`src/rtl/pc_ctrl_scheduler_if.sv`:
```
// ============================================================================
// Module      : pc_ctrl_scheduler_if
// Description : Bundles the redirect, stall and PC-control signals between the
//               hazard/branch units (master) and pc_ctrl_scheduler (slave).
//               Also defines the shared ctrl-signal encodings.
// Ports       : master drives trap/branch redirects and stall sources and
//               observes ctrl/pc/flush/pending/timeout; slave is the reverse.
// Revision    : 1.0 - initial release
// ============================================================================
`default_nettype none

`ifndef CTRL_STATE_Default
`define CTRL_STATE_Default 2'b00
`define CTRL_STATE_Branch  2'b01
`define CTRL_STATE_Stalled 2'b10
`endif

interface pc_ctrl_scheduler_if;
    logic        trap_valid_i;
    logic [63:0] trap_pc_i;
    logic        branch_valid_i;
    logic [63:0] branch_pc_i;
    logic        icache_stall_i;
    logic        hazard_stall_i;
    logic        dcache_stall_i;
    logic [1:0]  ctrl_signal_o;
    logic [63:0] pc_new_o;
    logic        flush_o;
    logic        redirect_pending_o;
    logic        stall_timeout_o;

    modport master (
        output trap_valid_i, trap_pc_i, branch_valid_i, branch_pc_i,
               icache_stall_i, hazard_stall_i, dcache_stall_i,
        input  ctrl_signal_o, pc_new_o, flush_o, redirect_pending_o,
               stall_timeout_o
    );

    modport slave (
        input  trap_valid_i, trap_pc_i, branch_valid_i, branch_pc_i,
               icache_stall_i, hazard_stall_i, dcache_stall_i,
        output ctrl_signal_o, pc_new_o, flush_o, redirect_pending_o,
               stall_timeout_o
    );
endinterface

`default_nettype wire

```
`src/rtl/pc_ctrl_scheduler.sv`:
```
// ============================================================================
// Module      : pc_ctrl_scheduler
// Description : Produces the 2-bit ctrl and 64-bit new-PC for the PC/fetch
//               stage. Arbitrates trap/branch redirects against icache,
//               load-use and dcache stalls, parks a redirect that arrives
//               while stalled, holds fetch for BOOT_WAIT cycles after reset
//               and flags stalls that last STALL_TIMEOUT cycles.
// Ports       : clk  - rising-edge clock
//               rst  - asynchronous active-low reset
//               bus  - pc_ctrl_scheduler_if.slave (redirects, stalls, ctrl,
//                      pc_new, flush, redirect_pending, stall_timeout)
// Revision    : 1.0 - initial release
// ============================================================================
`default_nettype none

module pc_ctrl_scheduler #(
    parameter int BOOT_WAIT     = 2,
    parameter int STALL_TIMEOUT = 1024
) (
    input  wire logic          clk,
    input  wire logic          rst,
    pc_ctrl_scheduler_if.slave bus
);

    localparam logic [1:0] c_ST_BOOT = 2'd0;
    localparam logic [1:0] c_ST_RUN  = 2'd1;
    localparam logic [1:0] c_ST_HOLD = 2'd2;

    // With no boot wait the design comes out of reset directly in RUN.
    localparam logic [1:0] c_RESET_STATE = (BOOT_WAIT == 0) ? c_ST_RUN : c_ST_BOOT;

    localparam int                  c_BOOT_W    = (BOOT_WAIT > 1) ? $clog2(BOOT_WAIT + 1) : 1;
    localparam logic [c_BOOT_W-1:0] c_BOOT_INIT = c_BOOT_W'(BOOT_WAIT);
    localparam logic [c_BOOT_W-1:0] c_BOOT_ONE  = c_BOOT_W'(1);
    localparam logic [15:0]         c_TIMEOUT   = 16'(STALL_TIMEOUT);

    logic [1:0]          r_state;
    logic [1:0]          w_state_nxt;
    logic [c_BOOT_W-1:0] r_boot_cnt;
    logic                r_pend_trap;
    logic [63:0]         r_pend_pc;
    logic [15:0]         r_wd_cnt;
    logic [15:0]         w_wd_nxt;
    logic                r_timeout;

    logic                w_stall;
    logic                w_in_boot;
    logic                w_hold;
    logic                w_trap_acc;
    logic                w_branch_acc;
    logic                w_sel_valid;
    logic [63:0]         w_sel_pc;
    logic [1:0]          w_ctrl;
    logic [63:0]         w_pc_new;
    logic                w_flush;

    assign w_stall   = bus.icache_stall_i | bus.hazard_stall_i | bus.dcache_stall_i;
    assign w_in_boot = (r_state == c_ST_BOOT);
    assign w_hold    = (r_state == c_ST_HOLD);

    // A branch seen while a redirect is parked comes from a younger,
    // already-flushed instruction and is dropped.
    assign w_trap_acc   = bus.trap_valid_i & ~w_in_boot;
    assign w_branch_acc = bus.branch_valid_i & ~w_in_boot & ~w_hold;
    assign w_sel_valid  = w_trap_acc | w_hold | w_branch_acc;

    // Priority: live trap, parked trap, parked branch, live branch.
    always_comb begin
        w_sel_pc = '0;
        if (w_trap_acc) begin
            w_sel_pc = bus.trap_pc_i;
        end else if (w_hold && r_pend_trap) begin
            w_sel_pc = r_pend_pc;
        end else if (w_hold) begin
            w_sel_pc = r_pend_pc;
        end else if (w_branch_acc) begin
            w_sel_pc = bus.branch_pc_i;
        end
    end

    // ------------------------------------------------------------------
    // FSM: state register
    // ------------------------------------------------------------------
    always_ff @(posedge clk or negedge rst) begin
        if (!rst) begin
            r_state <= c_RESET_STATE;
        end else begin
            r_state <= w_state_nxt;
        end
    end

    // ------------------------------------------------------------------
    // FSM: next state
    // ------------------------------------------------------------------
    always_comb begin
        w_state_nxt = r_state;
        case (r_state)
            c_ST_BOOT: begin
                // Leaving when the counter shows 1 gives exactly BOOT_WAIT
                // stalled cycles.
                if (r_boot_cnt <= c_BOOT_ONE) begin
                    w_state_nxt = c_ST_RUN;
                end
            end
            c_ST_RUN: begin
                if ((w_trap_acc || w_branch_acc) && w_stall) begin
                    w_state_nxt = c_ST_HOLD;
                end
            end
            c_ST_HOLD: begin
                if (!w_stall) begin
                    w_state_nxt = c_ST_RUN;
                end
            end
            default: w_state_nxt = c_ST_BOOT;
        endcase
    end

    // ------------------------------------------------------------------
    // FSM: outputs. Gating on rst makes the outputs collapse to their
    // reset values the instant reset asserts, whatever the state.
    // ------------------------------------------------------------------
    always_comb begin
        w_ctrl   = `CTRL_STATE_Stalled;
        w_pc_new = '0;
        w_flush  = 1'b0;
        if (rst && !w_in_boot) begin
            w_flush = w_trap_acc | w_branch_acc;
            if (w_sel_valid) begin
                w_pc_new = {w_sel_pc[63:2], 2'b00};
            end
            if (w_stall) begin
                w_ctrl = `CTRL_STATE_Stalled;
            end else if (w_sel_valid) begin
                w_ctrl = `CTRL_STATE_Branch;
            end else begin
                w_ctrl = `CTRL_STATE_Default;
            end
        end
    end

    assign bus.ctrl_signal_o      = w_ctrl;
    assign bus.pc_new_o           = w_pc_new;
    assign bus.flush_o            = w_flush;
    assign bus.redirect_pending_o = w_hold;
    assign bus.stall_timeout_o    = r_timeout;

    // Watchdog counts stalled cycles outside boot and saturates.
    always_comb begin
        w_wd_nxt = '0;
        if (!w_in_boot && (w_ctrl == `CTRL_STATE_Stalled)) begin
            w_wd_nxt = (r_wd_cnt < c_TIMEOUT) ? (r_wd_cnt + 16'd1) : r_wd_cnt;
        end
    end

    // ------------------------------------------------------------------
    // Boot counter, parked redirect, watchdog
    // ------------------------------------------------------------------
    always_ff @(posedge clk or negedge rst) begin
        if (!rst) begin
            r_boot_cnt  <= c_BOOT_INIT;
            r_pend_trap <= 1'b0;
            r_pend_pc   <= '0;
            r_wd_cnt    <= '0;
            r_timeout   <= 1'b0;
        end else begin
            if (w_in_boot && (r_boot_cnt != '0)) begin
                r_boot_cnt <= r_boot_cnt - c_BOOT_ONE;
            end

            if (w_stall) begin
                // A trap always replaces whatever is parked; a branch can
                // only be accepted here when nothing is parked.
                if (w_trap_acc) begin
                    r_pend_trap <= 1'b1;
                    r_pend_pc   <= bus.trap_pc_i;
                end else if (w_branch_acc) begin
                    r_pend_trap <= 1'b0;
                    r_pend_pc   <= bus.branch_pc_i;
                end
            end else if (w_hold) begin
                r_pend_trap <= 1'b0;
                r_pend_pc   <= '0;
            end

            r_wd_cnt  <= w_wd_nxt;
            r_timeout <= r_timeout | (w_wd_nxt == c_TIMEOUT);
        end
    end

endmodule

`default_nettype wire

```
`src/flat_wrapper.sv`:
```
// flat-port wrapper written by rule: the top's interface ports become plain ports
module pc_ctrl_scheduler_flat 
#(
    parameter int BOOT_WAIT     = 2,
    parameter int STALL_TIMEOUT = 1024
)
  (clk, rst, bus_trap_valid_i, bus_trap_pc_i, bus_branch_valid_i, bus_branch_pc_i, bus_icache_stall_i, bus_hazard_stall_i, bus_dcache_stall_i, bus_ctrl_signal_o, bus_pc_new_o, bus_flush_o, bus_redirect_pending_o, bus_stall_timeout_o);
  pc_ctrl_scheduler_if bus_i ();
  input  wire logic clk;
  input  wire logic rst;
  input wire logic [$bits(bus_i.trap_valid_i)-1:0] bus_trap_valid_i;
  input wire logic [$bits(bus_i.trap_pc_i)-1:0] bus_trap_pc_i;
  input wire logic [$bits(bus_i.branch_valid_i)-1:0] bus_branch_valid_i;
  input wire logic [$bits(bus_i.branch_pc_i)-1:0] bus_branch_pc_i;
  input wire logic [$bits(bus_i.icache_stall_i)-1:0] bus_icache_stall_i;
  input wire logic [$bits(bus_i.hazard_stall_i)-1:0] bus_hazard_stall_i;
  input wire logic [$bits(bus_i.dcache_stall_i)-1:0] bus_dcache_stall_i;
  output wire logic [$bits(bus_i.ctrl_signal_o)-1:0] bus_ctrl_signal_o;
  output wire logic [$bits(bus_i.pc_new_o)-1:0] bus_pc_new_o;
  output wire logic [$bits(bus_i.flush_o)-1:0] bus_flush_o;
  output wire logic [$bits(bus_i.redirect_pending_o)-1:0] bus_redirect_pending_o;
  output wire logic [$bits(bus_i.stall_timeout_o)-1:0] bus_stall_timeout_o;
  assign bus_i.trap_valid_i = bus_trap_valid_i;
  assign bus_i.trap_pc_i = bus_trap_pc_i;
  assign bus_i.branch_valid_i = bus_branch_valid_i;
  assign bus_i.branch_pc_i = bus_branch_pc_i;
  assign bus_i.icache_stall_i = bus_icache_stall_i;
  assign bus_i.hazard_stall_i = bus_hazard_stall_i;
  assign bus_i.dcache_stall_i = bus_dcache_stall_i;
  assign bus_ctrl_signal_o = bus_i.ctrl_signal_o;
  assign bus_pc_new_o = bus_i.pc_new_o;
  assign bus_flush_o = bus_i.flush_o;
  assign bus_redirect_pending_o = bus_i.redirect_pending_o;
  assign bus_stall_timeout_o = bus_i.stall_timeout_o;
  pc_ctrl_scheduler #(.BOOT_WAIT(BOOT_WAIT), .STALL_TIMEOUT(STALL_TIMEOUT)) u_core (.clk(clk), .rst(rst), .bus(bus_i));
endmodule
```
`config.mk`:
```
export PLATFORM = asap7
export DESIGN_NAME = pc_ctrl_scheduler_flat
export DESIGN_NICKNAME = d
export VERILOG_FILES = /design/src/rtl/pc_ctrl_scheduler_if.sv /design/src/rtl/pc_ctrl_scheduler.sv /design/src/flat_wrapper.sv
export SDC_FILE = /design/constraint.sdc
export NUM_CORES = 1
export LEC_CHECK = 0
export BUFFER_PORTS_ARGS = -buffer_cell BUFx2_ASAP7_75t_R
export CAP_MARGIN = 20
export CORE_MARGIN = 1
export CORE_UTILIZATION = 30
export CORNER = BC
export CTS_CLUSTER_SIZE = 16
export DETAILED_ROUTE_END_ITERATION = 12
export SLEW_MARGIN = 20
export SYNTH_ARGS = -nofsm -noshare
export SYNTH_HDL_FRONTEND = slang
export SYNTH_SLANG_ARGS = --single-unit
export TNS_END_PERCENT = 5
```
`constraint.sdc`:
```
# times in ps, capacitances in fF
create_clock -name clk -period 485 [get_ports clk]
set_clock_uncertainty 5 [all_clocks]
set_input_delay 0 -clock clk [delete_from_list [all_inputs] [get_ports clk]]
set_output_delay 0 -clock clk [all_outputs]
set_load 5 [all_outputs]
```
`asap7_excerpts/config.mk`:
```
# Some lines of asap7/config.mk
# The design's config.mk overrides what is set with ?=.
export DONT_USE_CELLS          = *x1p*_ASAP7* *xp*_ASAP7*
export DONT_USE_CELLS          += SDF* ICG*
export PLACE_DENSITY ?= 0.60
export MIN_ROUTING_LAYER       ?= M2
export MIN_CLK_ROUTING_LAYER   ?= M4
export MAX_ROUTING_LAYER       ?= M7
```
`asap7_excerpts/tech.lef`:
```
# Some lines of asap7/lef/asap7_tech_1x_201209.lef
LAYER M1
  TYPE ROUTING ;
  DIRECTION VERTICAL ;
  PITCH 0.036 ;
  WIDTH 0.018 ;
END M1
LAYER M2
  TYPE ROUTING ;
  DIRECTION HORIZONTAL ;
  WIDTH 0.018 ;
  PITCH 0.045 0.036 ;
END M2
LAYER M3
  TYPE ROUTING ;
  DIRECTION VERTICAL ;
  PITCH 0.036 ;
  WIDTH 0.018 ;
END M3
LAYER M4
  TYPE ROUTING ;
  DIRECTION HORIZONTAL ;
  PITCH 0.048 ;
  WIDTH 0.024 ;
END M4
LAYER M5
  TYPE ROUTING ;
  DIRECTION VERTICAL ;
  PITCH 0.048 ;
  WIDTH 0.024 ;
END M5
LAYER M6
  TYPE ROUTING ;
  DIRECTION HORIZONTAL ;
  PITCH 0.064 ;
  WIDTH 0.032 ;
END M6
LAYER M7
  TYPE ROUTING ;
  DIRECTION VERTICAL ;
  PITCH 0.064 ;
  WIDTH 0.032 ;
  TYPE ROUTING ;
  DIRECTION VERTICAL ;
END M7
# Some lines of asap7/lef/asap7sc7p5t_28_R_1x_220121a.lef
SITE asap7sc7p5t
  CLASS CORE ;
  SIZE 0.054 BY 0.270 ;
END asap7sc7p5t
```
`asap7_excerpts/setRC.tcl`:
```
# Some lines of asap7/setRC.tcl
# Resistance in kohm and capacitance in fF, per um of wire. Final timing uses extracted values instead.
set_layer_rc -layer M2 -resistance 4.62311E-02 -capacitance 1.84542E-01
set_layer_rc -layer M3 -resistance 3.63251E-02 -capacitance 1.53955E-01
set_layer_rc -layer M4 -resistance 2.03083E-02 -capacitance 1.89434E-01
set_layer_rc -layer M5 -resistance 1.93005E-02 -capacitance 1.71593E-01
set_layer_rc -layer M6 -resistance 1.18619E-02 -capacitance 1.76146E-01
set_layer_rc -layer M7 -resistance 1.25311E-02 -capacitance 1.47030E-01
set_wire_rc -signal -resistance 3.23151E-02 -capacitance 1.73323E-01
set_wire_rc -clock -resistance 5.13971E-02 -capacitance 1.44549E-01
```
`asap7_excerpts/cells.lib`:
```
/* Excerpt of the cell library that the flow read, with its values unchanged. It holds, for a
   selection of cell families, the type with the most instances after synthesis (run 1). It also
   covers part of the worst setup path after synthesis (run 1). Delay tables are given for some arcs
   of that path, cut to the rows and columns near its slews and loads. Of an arc's conditions, only
   those that set its delay on the path are kept. Further tables are examples, with their first few
   index points only. All files have the units and conditions of the first. Other cells, attributes
   and tables are omitted. */
/* asap7/lib/NLDM/asap7sc7p5t_AO_RVT_FF_nldm_211120.lib.gz */
library (asap7sc7p5t_AO_RVT_FF_nldm_211120) {
  delay_model : table_lookup;
  capacitive_load_unit (1,ff);
  leakage_power_unit : "1pW";
  time_unit : "1ps";
  voltage_unit : "1V";
  nom_temperature : 0;
  nom_voltage : 0.77;
  operating_conditions (PVT_0P77V_0C) {
    process : 1;
    temperature : 0;
    voltage : 0.77;
  }
  lu_table_template (delay_template_7x7_x1) {
    variable_1 : input_net_transition;
    variable_2 : total_output_net_capacitance;
  }
  cell (AO21x1_ASAP7_75t_R) {
    area : 0.08748;
    leakage_power () {
      value : 82.0151;
    }
    pin (Y) {
      direction : output;
      function : "(A1 * A2) + (B)";
    }
    pin (A1) {
      direction : input;
      capacitance : 0.620008;
    }
    pin (A2) {
      direction : input;
      capacitance : 0.634173;
    }
    pin (B) {
      direction : input;
      capacitance : 0.634463;
    }
  }
  cell (AO31x2_ASAP7_75t_R) {
    area : 0.23328;
    pin (Y) {
      direction : output;
      function : "(A1 * A2 * A3) + (B)";
      timing () {
        related_pin : "A1";
        timing_sense : positive_unate;
        timing_type : combinational;
        cell_rise (delay_template_7x7_x1) {
          index_1 ("5, 10, 20, 40");
          index_2 ("1.44, 2.88");
          values ( \
            "15.3645, 17.9173", \
            "16.7614, 19.3147", \
            "19.2428, 21.7983", \
            "22.7915, 25.3844" \
          );
        }
      }
    }
    pin (A1) {
      direction : input;
      capacitance : 1.23661;
    }
    pin (A2) {
      direction : input;
      capacitance : 1.15767;
    }
    pin (A3) {
      direction : input;
      capacitance : 1.1476;
    }
    pin (B) {
      direction : input;
      capacitance : 0.995971;
    }
  }
  cell (AOI211x1_ASAP7_75t_R) {
    area : 0.17496;
    pin (Y) {
      direction : output;
      function : "(!A1 * !B * !C) + (!A2 * !B * !C)";
      timing () {
        related_pin : "B";
        timing_sense : negative_unate;
        timing_type : combinational;
        when : "(!A1 * A2 * !C)";
        cell_rise (delay_template_7x7_x1) {
          index_1 ("10, 20, 40");
          index_2 ("0.72, 1.44");
          values ( \
            "10.4852, 13.2972", \
            "12.3582, 15.5187", \
            "15.0348, 18.7888" \
          );
        }
      }
    }
    pin (A1) {
      direction : input;
      capacitance : 0.91577;
    }
    pin (A2) {
      direction : input;
      capacitance : 0.997;
    }
    pin (B) {
      direction : input;
      capacitance : 0.975073;
    }
    pin (C) {
      direction : input;
      capacitance : 1.05968;
    }
  }
}
/* asap7/lib/NLDM/asap7sc7p5t_INVBUF_RVT_FF_nldm_220122.lib.gz */
library (asap7sc7p5t_INVBUF_RVT_FF_nldm_211120) {
  cell (INVx1_ASAP7_75t_R) {
    area : 0.04374;
    leakage_power () {
      value : 32.6162;
    }
    pin (Y) {
      direction : output;
      function : "!A";
    }
    pin (A) {
      direction : input;
      capacitance : 0.683716;
    }
  }
}
/* asap7/lib/NLDM/asap7sc7p5t_SIMPLE_RVT_FF_nldm_211120.lib.gz */
library (asap7sc7p5t_SIMPLE_RVT_FF_nldm_250407) {
  lu_table_template (delay_template_7x7) {
    variable_1 : input_net_transition;
    variable_2 : total_output_net_capacitance;
  }
  power_lut_template (power_template_7x7) {
    variable_1 : input_transition_time;
    variable_2 : total_output_net_capacitance;
  }
  cell (AND2x2_ASAP7_75t_R) {
    area : 0.08748;
    cell_leakage_power : 91.3895;
    leakage_power () {
      value : 91.3895;
    }
    pin (Y) {
      direction : output;
      function : "(A * B)";
      internal_power () {
        related_pin : "B";
        rise_power (power_template_7x7) {
          index_1 ("5, 10, 20");
          index_2 ("1.44, 2.88, 5.76");
          values ( \
            "0.577474, 0.596758, 0.615319", \
            "0.568742, 0.585598, 0.606037", \
            "0.557753, 0.568179, 0.590072" \
          );
        }
      }
    }
    pin (A) {
      direction : input;
      capacitance : 0.565527;
    }
    pin (B) {
      direction : input;
      capacitance : 0.577011;
    }
  }
  cell (AND5x1_ASAP7_75t_R) {
    area : 0.11664;
    pin (Y) {
      direction : output;
      function : "(A * B * C * D * E)";
      timing () {
        related_pin : "E";
        timing_sense : positive_unate;
        timing_type : combinational;
        cell_rise (delay_template_7x7) {
          index_1 ("20, 40, 80");
          index_2 ("5.76, 11.52, 23.04");
          values ( \
            "44.9093, 60.8201, 91.3055", \
            "46.409, 62.3741, 92.8587", \
            "48.3382, 64.4848, 95.0437" \
          );
        }
      }
    }
    pin (A) {
      direction : input;
      capacitance : 0.565781;
    }
    pin (B) {
      direction : input;
      capacitance : 0.521039;
    }
    pin (C) {
      direction : input;
      capacitance : 0.519626;
    }
    pin (D) {
      direction : input;
      capacitance : 0.519304;
    }
    pin (E) {
      direction : input;
      capacitance : 0.560405;
    }
  }
  cell (AND5x2_ASAP7_75t_R) {
    area : 0.2916;
    pin (Y) {
      direction : output;
      function : "(A * B * C * D * E)";
      timing () {
        related_pin : "D";
        timing_sense : positive_unate;
        timing_type : combinational;
        cell_rise (delay_template_7x7) {
          index_1 ("20, 40, 80");
          index_2 ("5.76, 11.52, 23.04");
          values ( \
            "38.3119, 47.3859, 63.571", \
            "40.7251, 49.857, 66.0272", \
            "43.8366, 53.1216, 69.5145" \
          );
        }
      }
    }
    pin (A) {
      direction : input;
      capacitance : 1.08663;
    }
    pin (B) {
      direction : input;
      capacitance : 1.0386;
    }
    pin (C) {
      direction : input;
      capacitance : 1.07039;
    }
    pin (D) {
      direction : input;
      capacitance : 1.03709;
    }
    pin (E) {
      direction : input;
      capacitance : 1.02537;
    }
  }
  cell (OR4x2_ASAP7_75t_R) {
    area : 0.11664;
    pin (Y) {
      direction : output;
      function : "(A) + (B) + (C) + (D)";
      timing () {
        related_pin : "C";
        timing_sense : positive_unate;
        timing_type : combinational;
        cell_fall (delay_template_7x7) {
          index_1 ("5, 10");
          index_2 ("1.44, 2.88");
          values ( \
            "31.1404, 34.4198", \
            "32.0426, 35.3186" \
          );
        }
      }
    }
    pin (A) {
      direction : input;
      capacitance : 0.656953;
    }
    pin (B) {
      direction : input;
      capacitance : 0.61397;
    }
    pin (C) {
      direction : input;
      capacitance : 0.611683;
    }
    pin (D) {
      direction : input;
      capacitance : 0.629715;
    }
  }
  cell (XNOR2x2_ASAP7_75t_R) {
    area : 0.16038;
    pin (Y) {
      direction : output;
      function : "(A * B) + (!A * !B)";
      timing () {
        related_pin : "B";
        timing_sense : negative_unate;
        timing_type : combinational;
        when : "!A";
        cell_fall (delay_template_7x7) {
          index_1 ("10, 20");
          index_2 ("1.44, 2.88");
          values ( \
            "25.7601, 28.3497", \
            "27.6704, 30.2613" \
          );
        }
      }
    }
    pin (A) {
      direction : input;
      capacitance : 1.08224;
    }
    pin (B) {
      direction : input;
      capacitance : 1.01434;
    }
  }
}
/* asap7/lib/NLDM/asap7sc7p5t_SEQ_RVT_FF_nldm_220123.lib */
library (asap7sc7p5t_SEQ_RVT_FF_nldm_220123) {
  lu_table_template (delay_template_7x7) {
    variable_1 : input_net_transition;
    variable_2 : total_output_net_capacitance;
  }
  power_lut_template (passive_power_template_7x1) {
    variable_1 : input_transition_time;
  }
  cell (DFFASRHQNx1_ASAP7_75t_R) {
    area : 0.37908;
    leakage_power () {
      value : 190.671;
    }
    pin (QN) {
      direction : output;
      function : "IQN";
      timing () {
        related_pin : "CLK";
        timing_sense : non_unate;
        timing_type : rising_edge;
        cell_rise (delay_template_7x7) {
          index_1 ("5, 10");
          index_2 ("1.44, 2.88, 5.76");
          values ( \
            "40.4758, 46.3054, 55.9834", \
            "42.001, 47.8334, 57.5094" \
          );
        }
      }
    }
    pin (CLK) {
      direction : input;
      capacitance : 0.503152;
      internal_power () {
        when : "(!D * !RESETN * !SETN * !QN)";
        rise_power (passive_power_template_7x1) {
          index_1 ("5, 10, 20");
          values ( \
            "0.3345, 0.32966, 0.324972" \
          );
        }
      }
    }
    pin (D) {
      direction : input;
      capacitance : 0.623429;
    }
    pin (RESETN) {
      direction : input;
      capacitance : 0.802909;
    }
    pin (SETN) {
      direction : input;
      capacitance : 1.16446;
    }
    ff (IQN,IQNN) {
      clear : "!SETN";
      clocked_on : "CLK";
      next_state : "!D";
      preset : "!RESETN";
    }
  }
}
```
==> The excerpt's cells in the synthesized netlist (run 1) <==
{ "synth_cell_usage": {"columns": ["cell_type", "count", "total_area_um2"], "rows": [
  ["DFFASRHQNx1", 83, 31.464],
  ["INVx1", 74, 3.237],
  ["AND2x2", 71, 6.211],
  ["AO21x1", 66, 5.774],
  ["XNOR2x2", 3, 0.481],
  ["AND5x2", 1, 0.292],
  ["AO31x2", 1, 0.233],
  ["AOI211x1", 1, 0.175],
  ["AND5x1", 1, 0.117],
  ["OR4x2", 1, 0.117],
  ["other types (24)", 298, 32.528],
  ["all cells", 600, 80.627]
]} }

==> Slew, load and delay along the worst setup path after synthesis (run 1) <==
Ideal clock, no wire load.
{ "synth_path_start": {"path_kind": "reg2reg", "launch_clk_at_ps": 0.0} }
{ "synth_arcs": {"columns": ["cell_type", "arc", "edges", "input_transition_ps", "output_load_fF", "arc_delay_ps"], "rows": [
  ["DFFASRHQNx1", "CLK to QN", "rise to rise", 0.0, 2.09, 41.6],
  ["AND5x2", "D to Y", "rise to rise", 22.5, 4.50, 36.6],
  ["AND5x1", "E to Y", "rise to rise", 21.1, 1.01, 31.9],
  ["XNOR2x2", "B to Y", "rise to fall", 14.5, 1.19, 26.2],
  ["OR4x2", "C to Y", "fall to fall", 8.0, 0.98, 30.6],
  ["AOI211x1", "B to Y", "fall to rise", 11.1, 1.22, 12.7],
  ["AO31x2", "A1 to Y", "rise to rise", 18.3, 0.62, 17.4]
]} }
{ "synth_path_end": {"arrival_ps": 196.9, "required_time_ps": 465.2, "path_slack_ps": 268.3} }

==> results of run 1 <==
cells in the final DEF, fill, tap and decap left out, drive strengths merged:
cell type,netlist,routed
AOI211,1,1
OR2,2,2
NOR2,7,7
AOI21,2,2
OR5,2,2
BUF,56,476
XNOR2,3,3
AO31,1,1
OAI21,3,3
OA21,7,7
AO21,66,66
NOR3,1,1
AO221,62,62
AND3,71,71
XOR2,2,2
TIEHI,1,83
AND5,2,2
NAND3,2,2
AO22,62,62
OR3,6,6
AND2,71,71
AND4,1,1
NAND2,9,9
AO32,1,1
DFFASRHQN,83,83
TIELO,1,2
OR4,1,1
INV,74,77
state kept, by name (all words and copies together) (netlist names):
name and cells:
u_core.r_pend_pc 62, u_core.bus.stall_timeout_o 1, u_core.r_state 2, u_core.r_wd_cnt 16, u_core.r_boot_cnt 2
cell type report:
class	instances	area, um^2	share of cell area
flip-flops and latches	83	31.46	0.2636
repair buffers	463	34.03	0.2851
clock inverters	3	0.2479	0.002076
well taps	120	3.499	0.02931
clock buffers	13	1.516	0.01270
inverters	74	3.237	0.02712
tie cells	85	3.718	0.03115
multi-input cells	385	41.66	0.3490
synth_stat cells (all sizes together):
library cell  instances
DFFASRHQN            83
INV                  74
AND2                 71
AND3                 71
AO21                 66
AO221                62
AO22                 62
BUF                  56
NAND2                 9
NOR2                  7
OA21                  7
OR3                   6
OAI21                 3
XNOR2                 3
AND5                  2
AOI21                 2
NAND3                 2
OR2                   2
OR5                   2
XOR2                  2
AND4                  1
AO31                  1
AO32                  1
AOI211                1
NOR3                  1
OR4                   1
TIEHI                 1
TIELO                 1
kinds of logic after synthesis:
logic type / after synthesis / share of synthesized area
AOI/OAI and AO/OA: 205 / 0.3072
xor gates and xnor gates: 5 / 0.009946
buffers and inverters: 130 / 0.09204
DFF: 83 / 0.3902
other: 2 / 0.001085
and+or+nand+nor: 175 / 0.1995
tightest hold or removal path, delay by kind of cell:
| kind | cells | cell delay (ps) |
|---|---|---|
| buf+inv | 4 | 73 |
routing by layer:
layer / share of wire / wire, um / vias to the layer above
M5: 0.063 / 153 / 0
M3: 0.47 / 1133 / 521
M2: 0.37 / 903 / 4360
M6: 0 / 0 / 0
M1: - / - / 3079
M4: 0.094 / 226 / 144
M7: 0 / 0 / -
repair_timing:
| action | in CTS | in global routing |
|---|---|---|
| hold buffers | 195 | 62 |
| setup endpoints to repair | 0 | 0 |
| resized for setup | 0 | 0 |
| endpoints found under the hold margin | 99 | 16 |
where the power goes:
part	leakage (nW)	switching, mW	internal, mW
clock	1.36	0.0935	0.0783
combinational	47.4	0.452	0.460
sequential	9.23	0.0396	0.378
total	58.0	0.585	0.916
metrics by stage:
step / hold slack (ps) / cell area [um^2] / util
after floorplan: -30.79 / 84.26 / -
after global placement: 23.64 / 98.63 / 0.3721
after detailed placement: 23.89 / 98.87 / 0.3730
after CTS: -30.17 / 114.8 / 0.4333
after global routing: -1.141 / 119.4 / 0.4503
final: -5.399 / 119.4 / 0.4503
worst paths after layout:
| kind | end | slack [ps] | depth (start not counted) |
|---|---|---|---|
| max reg2reg | u_core.r_pend_pc[14] | 163 | 7 |
| max in group asynchronous | u_core.r_boot_cnt[1] | 411 | 4 |
| min reg2reg | u_core.r_wd_cnt[15] | 37 | 1 |
| min | u_core.r_pend_pc[51] | -5 | 4 |
| min in group clk | u_core.r_pend_pc[56] | 4 | 6 |
| max | bus_ctrl_signal_o[0] | 134 | 4 |
==> results.txt, run 1 <==
WP buf/inv: 1
Final hold slack: -5.399 ps
Max_cap viols: 0
GR Util All Layers: 0.08409
Total die area: 338.3 um^2
Critical Path Source: u_core.r_state[0]
Worst VDD drop: 0.004031 V
Clock Sinks: 83
TritonCTS clock tree: done
Syn_area_per_cell: 0.1344 um^2
Top-area cell type share of the netlist area: 0.3902
Crit. End Element: output pin
Core box area: 265.1 um^2
Largest net degree at the start of global routing: 66
Slowest-stage cell, CP: AND2x2
Synthesized instance count: 600
Diode count: 0
M2 GRT Util: 0.1876
Post-Layout Cell Count: 1226
Synth area leaders: DFFASRHQNx1 39%, AO221x1 11%, AO22x1 10%
H-tree depth: 3
IO buf count: 197
CP peak stage delay: 86 ps
Drt total wl: 2.416 mm
Max FO, Critical Path: 65
Post-synthesis sequential area ratio: 0.3902
Failing checks: hold timing
Min-delay worst type: in -> async
Synthesized cell area: 80.63 um^2
Ys Warns: 1
Slew HR: 0.3966
Initial Util: 0.3042
TritonCTS Buffers: 9
Antenna-violating nets left: 0
Worst-Margin Slew: 193.1 ps
Wirelength per Cell: 1.971 um
PwrDens: 12580 nW/um^2
GRT Residual Overflow: 0
Final Setup Violations: 0
Grt M3 use: 0.1622
DRT Pass-1 Iters: 4
First-pass GRT wire length: 3.690 mm
RD Place Congestion: 0.5447
Library cells used by synthesis: 34
Critical Path Start Type: flop
Die width: 18.39 um
Slew Viols, Final: 0
CTS max path bufs: 2
DRC viols: 0
Setup WS post-layout: 134.3 ps
Global Route M4 Usage: 0.02518
Ports: 204
Crit path required time: 480 ps
Maximum clock frequency: 2.852 GHz
Filler Cells Inserted: 1460
Post-CTS Setup Inserts: 0
Vias in the first global route: 7552
Pwr Total: 1.501 mW
Worst skew pair latency: 49 ps
CTS clk-pin slew, worst paths: 20 ps
Final Hold Viols: 6
Final net count: 1236
Area leader, netlist: DFFASRHQNx1
Root Driver: BUFx4
Layout cell share with drive strength beyond 1: 0.5163
Iteration-0 DRC Markers: 242
Status: complete, but fails checks
CP arrival: 346 ps
Crit Path Class: reg -> out
Unrepaired setup endpoints after global routing: false
Place WS: 193.1 ps
Setup TNS: 0 ps
Vias post-DR: 8104
Yosys reg bits: 83
Cell Rows: 60
Die height: 18.39 um
Placed Instances: 953
Most Used Layer, Global Route: M2
Vias per cell: 6.610
Clock period minus worst slack: 350.7 ps
Worst path top cell family by delay: simple AND/OR/NAND/NOR gates
R2r startpoint: u_core.r_state[0]
Leak: 58.03 nW
Ordered cell list for the critical path: NAND2x2 -> AND2x2 -> AND3x1 -> BUFx2
Area grow syn2layout: 48.05%
Final HPWL DP: 1.475 mm
Crit share post-route: 0.7231
Note: power is estimated with default switching activity, not from simulation.
==> run 2, diff against run 1 <==
--- a/config.mk
+++ b/config.mk
@@ -5,6 +5,7 @@
 export SDC_FILE = /design/constraint.sdc
 export NUM_CORES = 1
 export LEC_CHECK = 0
+export ABC_AREA = 1
 export BUFFER_PORTS_ARGS = -buffer_cell BUFx2_ASAP7_75t_R
 export CAP_MARGIN = 20
 export CORE_MARGIN = 1
==> constraint.sdc (replaced) <==
# times in ps, capacitances in fF
create_clock -name clk -period 360 [get_ports clk]
set_clock_uncertainty 5 [all_clocks]
set_input_delay 0 -clock clk [delete_from_list [all_inputs] [get_ports clk]]
set_output_delay 0 -clock clk [all_outputs]
set_load 5 [all_outputs]
==> run 2 against run 1 <==
  * Non-clock buffer count is 3 higher
  * Sequential power is 35% higher
  * Register-to-register slack worse by 87 ps
  * Flip-flop and latch count stayed put
  * Largest power group unchanged
  * Cell area is 5.0% higher
  * Critical path type unchanged
  * Count of clock-buffer cells in the layout is 4 lower
  * The run now ends clean
  * First-iteration DRC count is 53% lower
==> results.txt, run 2 <==
Setup TNS: 0 ps (unchanged)
PwrDens: 16730 nW/um^2 (+33%)
Crit share post-route: 0.8871
Comb pwr share: 0.640 (+0.032)
RD Place Congestion: 0.5382 (-1.2%)
P_int: 1.243 mW (+36%)
Initial Util: 0.3058 (+0.001655)
Total die area: 361.4 um^2 (+6.8%)
Min-delay worst type: in -> async
Vias post-DR: 8311 (+2.6%)
Final Hold Viols: 0 (-6)
Crit. End Element: output pin
Cell Rows: 62 (+3.3%)
Final hold slack: 0.5615 ps (+5.961 ps)
Yosys reg bits: 83 (unchanged)
Area leader, netlist: DFFASRHQNx1
Synthesized cell area: 86.81 um^2 (+7.7%)
Largest register by flop count: u_core.r_pend_pc
Max_cap viols: 0 (unchanged)
IO buf count: 197 (unchanged)
TritonCTS Buffers: 9 (unchanged)
Wirelength per Cell: 1.826 um (-7.3%)
Layout cell share with drive strength beyond 1: 0.5182 (+0.001967)
Switch Pwr: 854.5 uW (+46%)
Syn_area_per_cell: 0.1240 um^2 (-7.7%)
Ys flop type: DFFASRHQNx1
Max FO, Critical Path: 48 (-26%)
Sw Ratio: 0.4074 (+0.01768)
Async set-reset flop share out of synthesis: 1.000 (unchanged)
Worst R2R Setup Slack: 76 ps (-87 ps)
Leak: 65.84 nW (+13%)
Clock Sinks: 83 (unchanged)
Drt total wl: 2.429 mm (+0.54%)
Post-CTS Setup Inserts: 0 (unchanged)
Sequential share of power: 0.268 (-0.010)
Largest registers: u_core.r_pend_pc x62, u_core.r_wd_cnt x16
Final Setup Violations: 0 (unchanged)
Root Driver: BUFx4
H-tree depth: 3 (unchanged)
Library cells used by synthesis: 29 (-15%)
DRT Pass-1 Iters: 3 (-1)
Synthesized instance count: 700 (+17%)
Largest net degree at the start of global routing: 73 (+11%)
Vias in the first global route: 7861 (+4.1%)
TritonCTS clock tree: done
Commonest non-fill, non-tap cell in the layout: BUFx2
# hold bufs at CTS: 216 (+11%)
Most frequent cells in the layout: 453 x BUFx2, 129 x AO21x1, 83 x DFFASRHQNx1, 83 x TIEHIx1, 82 x INVx1
Vias per cell: 6.249 (-5.5%)
Die width: 19.01 um (+3.4%)
GR Util All Layers: 0.08019 (-0.003902)
Worst-Margin Slew: 180.4 ps (-12.65 ps)
Iteration-0 DRC Markers: 114 (-53%)
Die height: 19.01 um (+3.4%)
Final net count: 1338 (+8.3%)
Worst skew pair latency: 48 ps (about the same)
Slew HR: 0.4362 (+0.03952)
Antenna-violating nets left: 0 (unchanged)
Slew Viols, Final: 0 (unchanged)
CP arrival: 314 ps (-31 ps)
Worst VDD drop: 0.004183 V (+3.8%)
Crit path required time: 355 ps (-125 ps)
Core box area: 283.8 um^2 (+7.1%)
Reg-to-reg endpoint: u_core.r_pend_pc[60]
CTS clk-pin slew, worst paths: 19 ps (about the same)
Ports: 204 (unchanged)
Cells on worst reg2reg path: 9 (+2)
GRT Residual Overflow: 0 (unchanged)
Clock power frac: 0.092 (-0.022)
Maximum clock frequency: 3.131 GHz
Synth cell count leaders: 129 x AO21x1, 83 x DFFASRHQNx1, 82 x INVx1
Diode count: 0 (unchanged)
Crit Path Class: reg -> out
First-pass GRT wire length: 3.773 mm (+2.2%)
Ys Warns: 1 (unchanged)
Cts repair resizes: 0 (unchanged)
CTS max path bufs: 2 (unchanged)
Area grow syn2layout: 44.44%
Critical Path Start Type: flop
Unrepaired setup endpoints after global routing: false
Largest register FFs: 62 (unchanged)
Final HPWL DP: 1.556 mm (+5.5%)
DRC viols: 0 (unchanged)
Clock period minus worst slack: 319.3 ps
Synth area leaders: DFFASRHQNx1 36%, AO21x1 13%, AO22x1 9.5%
Post-synthesis sequential area ratio: 0.3624 (-0.02779)
R2r startpoint: u_core.r_state[0]
Top-area cell type share of the netlist area: 0.3624 (-0.02779)
Status: finished, final reports clean
Count leader, synth: AO21x1
## run 2: cell count changes after synthesis, moves of 8 or more
cell,change
OA21x2,+57
AO21x1,+63
AND3x1,-8
INVx1,+8
AOI21x1,+11
AO221x1,-62
NOR2x1,+20
## run 2: worst max-delay path: stages (launching register included)
cell and delay [ps]:
DFFASRHQNx1 58, AND2x4 23, NOR2x1 9, BUFx3 29, INVx2 35, BUFx6f 28, AND3x1 27, OA21x2 15
BUFx2 19
## run 2: per-stage QoR
| stage | worst slack, ps | instances | util | total power [mW] | area [um^2] |
|---|---|---|---|---|---|
| 2_1_floorplan | 155.1 | 783 | - | 1.481 | 90.44 |
| 3_3_place_gp | 94.29 | 1060 | 0.3714 | 1.646 | 105.4 |
| 3_5_place_dp | 94.73 | 1060 | 0.3714 | 1.648 | 105.4 |
| 4_1_cts | 38.69 | 1290 | 0.4315 | 2.064 | 122.5 |
| 5_1_grt | 28.28 | 1330 | 0.4418 | 2.184 | 125.4 |
| 6_report | 40.66 | 1330 | 0.4418 | 2.097 | 125.4 |
## run 2: metal layers
metal	routed length (um)	global-route usage
M7	0	0
M6	0	0
M5	110	0.02616
M4	258	0.03149
M3	1170	0.1614
M2	890	0.1734
## run 2: worst max-delay path by stage
stage,startpoint,endpoint,slack (ps),cells after the start
2_1_floorplan,u_core.r_state[0],u_core.r_pend_pc[4],155,7
3_3_place_gp,u_core.r_state[0],bus_pc_new_o[33],94,8
3_5_place_dp,u_core.r_state[0],bus_pc_new_o[33],95,8
4_1_cts,u_core.r_state[0],bus_pc_new_o[33],39,8
5_1_grt,u_core.r_state[0],bus_pc_new_o[27],28,8
6_report,u_core.r_state[0],bus_pc_new_o[56],41,8
## run 2: layout make-up
| class | count | area [um^2] |
|---|---|---|
| Clock buffer | 9 | 0.9185 |
| Timing Repair Buffer | 466 | 34.39 |
| Tap cell | 124 | 3.616 |
| Tie cell | 85 | 3.718 |
| Inverter | 84 | 3.732 |
| Multi-Input combinational cell | 474 | 47.17 |
| Fill cell | 1557 | 158.5 |
| Sequential cell | 83 | 31.46 |
| Clock inverter | 5 | 0.3791 |
## run 2: cells by family after synthesis
group                  synth area share
flip-flops                       0.3624
AND/OR/NAND/NOR                  0.2096
buffers and inverters           0.09321
other                          0.001008
XOR/XNOR                       0.003695
AO/OA/AOI/OAI                    0.3300
## run 2: power groups by stage
stage	registers (mW)	logic [mW]	clock network, mW
floorplan	0.564	0.917	0
global placement	0.568	1.08	0
detailed placement	0.570	1.08	0
CTS	0.561	1.30	0.199
global route	0.567	1.41	0.208
finish	0.561	1.34	0.193
==> run 3, diff against run 2 <==
--- a/config.mk
+++ b/config.mk
@@ -13,6 +13,7 @@
 export CORNER = BC
 export CTS_CLUSTER_SIZE = 16
 export DETAILED_ROUTE_END_ITERATION = 12
+export RECOVER_POWER = 100
 export SLEW_MARGIN = 20
 export SYNTH_ARGS = -nofsm -noshare
 export SYNTH_HDL_FRONTEND = slang
==> run 3 against run 2 <==
  * Flip-flop and latch count did not move
  * Core utilization decreased by 0.072 points
  * Sequential share of layout area about the same
  * Critical path type unchanged
  * Power is 0.29% lower
  * The run now ends with hold timing unresolved
  * Setup slack lost 3.9 ps
  * Highest routed layer unchanged
  * Sequential power about the same
  * Cell area shrank 0.16%
  * Fmax decreased by 1.2%
  * Combinational power is essentially flat
  * Global-route usage unchanged
  * Register-to-register slack worse by 13 ps
==> results.txt, run 3 (synthesized netlist as in run 2, its figures left out) <==
Slew HR: 0.08850 (-0.3477)
Initial Util: 0.3058 (unchanged)
Filler Cells Inserted: 1555 (-0.13%)
Crit. End Element: output pin
Worst VDD drop: 0.004184 V (about the same)
Iteration-0 DRC Markers: 127 (+11%)
# hold bufs at CTS: 216 (unchanged)
Area grow syn2layout: 44.21%
Failing checks: hold timing
Final Setup Violations: 0 (unchanged)
Max FO, Critical Path: 48 (unchanged)
Vias post-DR: 8323 (+0.14%)
TritonCTS clock tree: done
Setup WS post-layout: 36.75 ps (-3.907 ps)
Diode count: 0 (unchanged)
Post-CTS Setup Inserts: 0 (unchanged)
Most frequent cells in the layout: 456 x BUFx2, 129 x AO21x1, 83 x INVx1, 83 x DFFASRHQNx1, 83 x TIEHIx1
Min-delay worst type: in -> reg
Setup TNS: 0 ps (unchanged)
WL M2: 892 um (+0.22%)
Place WS: 94.73 ps (unchanged)
HP Start: bus_hazard_stall_i
Core box area: 283.8 um^2 (unchanged)
Maximum clock frequency: 3.094 GHz (-1.2%)
Vias in the first global route: 7861 (unchanged)
Critical Path Start Type: flop
Vias per cell: 6.258 (+0.14%)
R2r startpoint: u_core.r_state[0]
Post-Layout Cell Count: 1330 (unchanged)
TritonCTS Buffers: 9 (unchanged)
Largest register FFs: 62 (unchanged)
GRT Residual Overflow: 0 (unchanged)
Final HPWL DP: 1.556 mm (unchanged)
Finished Cell Area: 125.2 um^2 (-0.16%)
Die height: 19.01 um (unchanged)
Layout Utilization: 0.4410 (-0.0007200)
Largest register by flop count: u_core.r_pend_pc
Cts repair resizes: 0 (unchanged)
GR Util All Layers: 0.08019 (unchanged)
IO buf count: 197 (unchanged)
PwrDens: 16710 nW/um^2 (-0.12%)
Crit Path Class: reg -> out
WL M3: 1.168 mm (-0.17%)
CTS clk-pin slew, worst paths: 19 ps (about the same)
Placed Instances: 1060 (unchanged)
H-tree depth: 3 (unchanged)
Layout cell share with drive strength beyond 1: 0.5174 (-0.0008292)
Largest registers: u_core.r_pend_pc x62, u_core.r_wd_cnt x16
Antenna-violating nets left: 0 (unchanged)
Worst-Margin Slew: 291.7 ps (+111.3 ps)
Clock period minus worst slack: 323.2 ps (+3.907 ps)
Root Driver: BUFx4
Worst skew pair latency: 48 ps (about the same)
Cell Rows: 62 (unchanged)
Critical Path Source: u_core.r_state[0]
Ports: 204 (unchanged)
Cell Area, Placed: 105.4 um^2 (unchanged)
Final net count: 1338 (unchanged)
DRC viols: 0 (unchanged)
Crit path required time: 355 ps (about the same)
Pwr Total: 2.091 mW (-0.29%)
Final Hold Viols: 1 (+1)
Total die area: 361.4 um^2 (unchanged)
CTS max path bufs: 2 (unchanged)
CP arrival: 318 ps (+4 ps)
Slew Viols, Final: 0 (unchanged)
Die width: 19.01 um (unchanged)
Multi-input gate area: 47.11 um^2 (-0.12%)
Crit share post-route: 0.8979 (+0.01085)
First-pass GRT wire length: 3.773 mm (unchanged)
Max_cap viols: 0 (unchanged)
Status: complete, but fails checks
Unrepaired setup endpoints after global routing: false
DRT Pass-1 Iters: 4 (+1)
Final hold slack: -0.6483 ps (-1.210 ps)
Largest net degree at the start of global routing: 73 (unchanged)
Wirelength per Cell: 1.826 um (unchanged)
Clock Sinks: 83 (unchanged)
Leak: 65.57 nW (-0.41%)
FF+latch area: 31.46 um^2 (unchanged)
Commonest non-fill, non-tap cell in the layout: BUFx2
Drt total wl: 2.429 mm (unchanged)
Routed wl M4: 257 um (-0.39%)
RD Place Congestion: 0.5382 (unchanged)
-- run 3: changes by cell type in the layout (fill, tap and decap cells not counted) --
cell / before / now
AND2x2: 69 / 70
AND2x4: 1 / 0
BUFx2: 453 / 456
BUFx3: 9 / 7
BUFx6f: 4 / 3
INVx1: 82 / 83
INVx4: 2 / 1
-- run 3: worst paths after layout --
kind | depth (start not counted) | slack (ps) | to
setup / recovery | 8 | 37 | bus_pc_new_o[2]
hold / removal | 5 | -0.6 | u_core.r_wd_cnt[3]
setup reg to reg | 8 | 63 | u_core.r_pend_pc[32]
hold reg to reg | 1 | 32 | u_core.bus.stall_timeout_o
max in group asynchronous | 5 | 231 | u_core.r_pend_pc[16]
min in group asynchronous | 5 | 2 | u_core.r_boot_cnt[0]
-- run 3: cell type report --
type,instances,area share
sequential,83,0.2513
multi-input combinational,474,0.3763
tie,85,0.02970
timing repair buffer,466,0.2739
clock inverter,5,0.003028
inverter,84,0.02947
tap,124,0.02888
clock buffer,9,0.007338
-- run 3: per-layer routing --
metal / part of all wire / GRT usage
M6: 0 / 0
M5: 0.045 / 0.02616
M3: 0.48 / 0.1614
M2: 0.37 / 0.1734
M7: 0 / 0
M4: 0.11 / 0.03149
-- run 3: worst max-delay path: stages, from the launching register on --
cell and delay [ps]:
DFFASRHQNx1 56, AND2x2 27, NOR2x1 11, BUFx3 29
INVx2 35, BUFx6f 28, AND3x1 28, OA21x2 16
BUFx2 20
-- run 3: where the power goes --
part           internal (mW)  total, mW  switching [mW]
registers              0.509      0.561          0.0520
logic                  0.663       1.34           0.674
clock network         0.0675      0.193           0.125
